===== src/rtl/instr_prefetch_queue.sv =====
// Instruction prefetch queue: owns the fetch PC, issues sequential reads and buffers {instr, pc} in a FIFO.
// Optional build macro PREFETCH_STATS_EN adds discard_count_o (instructions thrown away by flushes).
module instr_prefetch_queue #(
  parameter int DEPTH = 4,
  parameter int AW    = 8,
  parameter int DW    = 8
) (
  input  logic          clock_i,
  input  logic          reset_i,
  input  logic          halt_i,
  input  logic          flush_i,
  input  logic [AW-1:0] flush_pc_i,
  output logic          mem_req_o,
  output logic [AW-1:0] mem_addr_o,
  input  logic [DW-1:0] mem_q_i,
  output logic          instr_valid_o,
  output logic [DW-1:0] instr_o,
  output logic [AW-1:0] instr_pc_o,
`ifdef PREFETCH_STATS_EN
  output logic [15:0]   discard_count_o,
`endif
  input  logic          instr_take_i
);

  localparam int PW = $clog2(DEPTH);
  localparam int CW = PW + 1;

  logic [AW-1:0] fetch_pc_q, fetch_pc_d;
  logic [AW-1:0] tag_q, tag_d;
  logic          inflight_q, inflight_d;
  logic [CW-1:0] count_q, count_d;
  logic [PW-1:0] wr_ptr_q, wr_ptr_d;
  logic [PW-1:0] rd_ptr_q, rd_ptr_d;

  logic [DW-1:0] instr_mem_q [DEPTH];
  logic [AW-1:0] pc_mem_q    [DEPTH];

  logic [CW:0]   occupancy;
  logic          issue;
  logic          wr_en;
  logic          pop;

  // Credit counts the in-flight read so a returning response always has a free slot.
  assign occupancy = {1'b0, count_q} + {{CW{1'b0}}, inflight_q};
  // Gating with reset keeps mem_req low during the reset cycle itself.
  assign issue     = !reset_i && !halt_i && !flush_i && (occupancy < (CW+1)'(DEPTH));
  assign wr_en     = inflight_q && !flush_i;
  assign pop       = instr_take_i && (count_q != '0) && !flush_i;

  assign mem_req_o     = issue;
  assign mem_addr_o    = fetch_pc_q;
  assign instr_valid_o = (count_q != '0);
  assign instr_o       = instr_valid_o ? instr_mem_q[rd_ptr_q] : '0;
  assign instr_pc_o    = instr_valid_o ? pc_mem_q[rd_ptr_q]    : '0;

  // NOTE: every always_comb target gets a default first so no latch can be inferred.
  always_comb begin
    fetch_pc_d = fetch_pc_q;
    tag_d      = tag_q;
    inflight_d = 1'b0;
    count_d    = count_q;
    wr_ptr_d   = wr_ptr_q;
    rd_ptr_d   = rd_ptr_q;
    if (flush_i) begin
      fetch_pc_d = flush_pc_i;
      count_d    = '0;
      wr_ptr_d   = '0;
      rd_ptr_d   = '0;
    end else begin
      inflight_d = issue;
      if (issue) begin
        tag_d      = fetch_pc_q;
        fetch_pc_d = fetch_pc_q + AW'(1);
      end
      if (wr_en) wr_ptr_d = wr_ptr_q + PW'(1);
      if (pop)   rd_ptr_d = rd_ptr_q + PW'(1);
      case ({wr_en, pop})
        2'b10:   count_d = count_q + CW'(1);
        2'b01:   count_d = count_q - CW'(1);
        default: count_d = count_q;
      endcase
    end
  end

  // NOTE: sequential state uses non-blocking assignments so all registers update together.
  always_ff @(posedge clock_i) begin
    if (reset_i) begin
      fetch_pc_q <= '0;
      tag_q      <= '0;
      inflight_q <= 1'b0;
      count_q    <= '0;
      wr_ptr_q   <= '0;
      rd_ptr_q   <= '0;
    end else begin
      fetch_pc_q <= fetch_pc_d;
      tag_q      <= tag_d;
      inflight_q <= inflight_d;
      count_q    <= count_d;
      wr_ptr_q   <= wr_ptr_d;
      rd_ptr_q   <= rd_ptr_d;
    end
  end

  // NOTE: storage is not reset; count gates the outputs, so stale slots are never visible.
  always_ff @(posedge clock_i) begin
    if (wr_en) begin
      instr_mem_q[wr_ptr_q] <= mem_q_i;
      pc_mem_q[wr_ptr_q]    <= tag_q;
    end
  end

`ifdef PREFETCH_STATS_EN
  logic [15:0] discard_count_q;
  logic [16:0] discard_sum;

  assign discard_sum     = {1'b0, discard_count_q} + 17'(occupancy);
  assign discard_count_o = discard_count_q;

  always_ff @(posedge clock_i) begin
    if (reset_i) begin
      discard_count_q <= '0;
    end else if (flush_i) begin
      discard_count_q <= discard_sum[16] ? 16'hFFFF : discard_sum[15:0];
    end
  end
`endif

endmodule


===== config.mk =====
export PLATFORM = ihp-sg13g2
export DESIGN_NAME = instr_prefetch_queue
export DESIGN_NICKNAME = d
export VERILOG_FILES = /design/src/rtl/instr_prefetch_queue.sv
export SDC_FILE = /design/constraint.sdc
export NUM_CORES = 1
export LEC_CHECK = 0
export BUFFER_PORTS_ARGS = -buffer_cell sg13g2_buf_2
export CORE_MARGIN = 18
export CORE_UTILIZATION = 25
export DETAILED_ROUTE_END_ITERATION = 6
export MAX_ROUTING_LAYER = Metal4
export PLACE_DENSITY = 0.52
export SYNTH_ARGS = -nofsm -noshare
export SYNTH_HDL_FRONTEND = slang
export SYNTH_SLANG_ARGS = --single-unit

===== constraint.sdc =====
create_clock -name clock_i -period 2 [get_ports clock_i]
set_input_delay 0.6 -clock clock_i [delete_from_list [all_inputs] [get_ports clock_i]]
set_output_delay 0.6 -clock clock_i [all_outputs]
set_load 0.005 [all_outputs]

==> out/metrics.yaml <==
logic_synthesis:
  synth_top_area_share_pct: 56.57
  yosysWarnings: 1
  yosys.area.top_type: "dfrbpq_1"
  synth_cells: 330
  ys.flop_type: "dfrbpq_1"
  syn-mean-instance-area_um2: 23.62
  synth.most_common_cell: "dfrbpq_1"
  synth-seq-area-share_pct: 56.57
  ys_ff_latch: 90
  synthTopCellsByArea: "dfrbpq_1 57%, mux2_1 14%, mux4_1 7.8%"
  synthDistinctLibCells: 35
  netlist_area_um2: 7795
  synth_common_cells: "90 x dfrbpq_1, 58 x mux2_1, 25 x nand2_1"
place:
  gp_congestion: 0.6381
  port_buffers: 46
  hpwl_um: 10140
timing:
  fmax_mhz: 530.9
  finalCritPeriodShare_pct: 94.19
  final_hold_viol_count: 0
  grt_setup_unrepaired: "no"
  fin_crit_ns: 1.884
  drv_fanout: 1
  clock_skew_ns: 0.007844
  slew_headroom_pct: 87.80
  finalMaxSlewViolations: 0
  setup_tns_ns: 0
  worstMarginPinSlew_ns: 0.3059
  setup_viol: 0
detailed_routing:
  routed_wl_um: 13160
  wl_per_cell_um: 26.59
  vias_per_cell: 5.568
  first_iter_violations: 59
  drc_errors: 0
  ant_nets: 0
  route.vias.total: 2756
  first_pass_iters: 4
critical_path:
  r2r-start: "inflight_q"
  worstPathMaxFanout: 6
  crit_arrival_ns: 1.28
  path_class: "flop to output pin"
  reg2regPathDepth: 5
  cp_data_required_time_ns: 1.40
  reg2reg_to: "pc_mem_q[1][5]"
  endpoint_kind: "output pin"
  start_kind: "flop"
  reg2reg_setup_slack_ns: 0.65
floorplanning:
  die_y_um: 212.6
  num_io_pins: 47
  die_w_um: 212.6
  start_util_pct: 25.45
  dieArea_um2: 45190
  taps: 0
  core_um2: 30630
  rows: 46
run_status:
  status: "finished, violations left"
  failed_checks: "fanout limit"
clock_network:
  clk-insertion-delay-late_ns: 0.29
  clock_sinks: 90
  path_clk_slew_ns: 0.03
  cts_max_level: 4
  clockBufferDepth: 2
  root_buffer: "buf_8"
  cts_buffers: 17
  cts_tree: "built"
worst_hold_path:
  hold_end: "instr_mem_q[3][0]"
  worstHoldStart: "instr_mem_q[3][0]"
  holdPathStages: 1
  min_path_type: "flop to flop"
power:
  leakage_nw: 1369
  p_per_area_nw_per_um2: 468.6
  peakVddDrop_mv: 4.281
  p_total_mw: 4.484
grt:
  antenna_found_initial: 0
  grt_max_degree: 17
  grtUsageTotal_pct: 5.646
  grt_pass1_wl_um: 20560
  grt_pass1_vias: 3105
  gr-total-overflow: 0
final_layout:
  areaGrowthSynthToFinish_pct: 22.77
  diodes: 0
  fillCellCount: 1980
  drive_gt1_share_pct: 16.57
  nNetsFinal: 512
flow_run:
  maxCapViolCount: 0
what timing repair did:
action | in CTS | in global routing
hold buffers | 0 | 0
setup buffers | 0 | 0
resized for setup | 0 | 1
setup endpoints to repair | 0 | 3
metrics by stage:
| stage | hold slack [ns] | util [%] | setup WS [ns] | area [µm²] | cells |
|---|---|---|---|---|---|
| 6_report | 0.3152 | 31.24 | 0.1162 | 9569 | 495 |
| 5_1_grt | 0.3234 | 31.24 | 0.03317 | 9569 | 495 |
| 4_1_cts | 0.3178 | 31.22 | 0.03849 | 9564 | 495 |
| 3_3_place_gp | 0.3080 | 28.67 | 0.2657 | 8782 | 472 |
| 3_5_place_dp | 0.3097 | 28.67 | 0.2418 | 8782 | 472 |
| 2_1_floorplan | 0.2949 | - | 0.2568 | 8441 | 419 |
per-layer routing:
layer / share of wire (%) / vias up / wire length [µm] / GRT usage, %
Metal5: 0 / - / 0 / -
Metal4: 0.84 / 0 / 110 / 0
Metal3: 51 / 24 / 6758 / 7.720
Metal2: 48 / 1230 / 6291 / 8.624
Metal1: - / 1502 / - / -
cell type report:
| class | count | area (µm²) | share of cell area [%] |
|---|---|---|---|
| sequential | 90 | 4409 | 46.08 |
| clock inverter | 6 | 32.66 | 0.3413 |
| multi-input combinational | 211 | 3017 | 31.53 |
| clock buffer | 17 | 749.3 | 7.831 |
| inverter | 9 | 67.13 | 0.7016 |
| timing repair buffer | 72 | 640.5 | 6.693 |
| tie | 90 | 653.2 | 6.826 |
worst max path at each step:
stage | from | end | slack [ns] | cells past startpoint
2_1_floorplan | flush_i | mem_req_o | 0.26 | 5
3_3_place_gp | flush_i | mem_req_o | 0.27 | 5
3_5_place_dp | flush_i | mem_req_o | 0.24 | 5
4_1_cts | flop | instr_o[4] | 0.04 | 4
5_1_grt | flop | instr_o[4] | 0.03 | 4
6_report | flop | instr_o[4] | 0.12 | 4
sequential cells by signal, summed over array words and instances (netlist names), named ones only:
signal / count
instr_mem_q: 32
pc_mem_q: 32
mem_addr_o: 8
tag_q: 8
count_q: 3
rd_ptr_q: 2
wr_ptr_q: 2
inflight_q: 1
report_power, final:
| part | switching (mW) | internal (mW) |
|---|---|---|
| combinational | 0.0783 | 0.102 |
| clock | 0.543 | 1.20 |
| sequential | 0.0325 | 2.52 |
| total | 0.654 | 3.83 |
critical path, stage by stage, from the launching register on:
cell and delay (ns):
dfrbpq_1 0.33, buf_4 0.23, mux4_1 0.27, and2_1 0.09, buf_2 0.07
layout by cell type, fill, tap and decap left out, types with 2 or more instances in the layout:
cell type and n:
dfrbpq_1 90, tiehi 90, mux2_1 58, buf_2 48, nand2_1 25, a21oi_1 22, buf_1 21, and2_1 18
mux4_1 16, buf_16 16, inv_1 13, nor2_1 13, o21ai_1 8, mux2_2 6, a22oi_1 5, nand3_1 4
nor2b_1 4, and3_1 4, xnor2_1 4, nor3_1 3, nand2b_1 3, xor2_1 3, nor4_1 3, nor4_2 2
nand2_2 2, nor2_2 2, nand4_1 2, buf_8 2, buf_4 2
cells by family (layout without fill, tap and decap cells):
group,after synthesis,count (layout),share of synthesized area (%)
and+or+nand+nor,88,88,10.17
xor gates and xnor gates,7,7,1.304
DFF,90,90,56.57
muxes,80,80,22.86
buffers and inverters,28,104,4.632
AOI/OAI and AO/OA,36,36,4.374
other,1,90,0.09311
No activity file was read; power rests on OpenSTA's default activity.
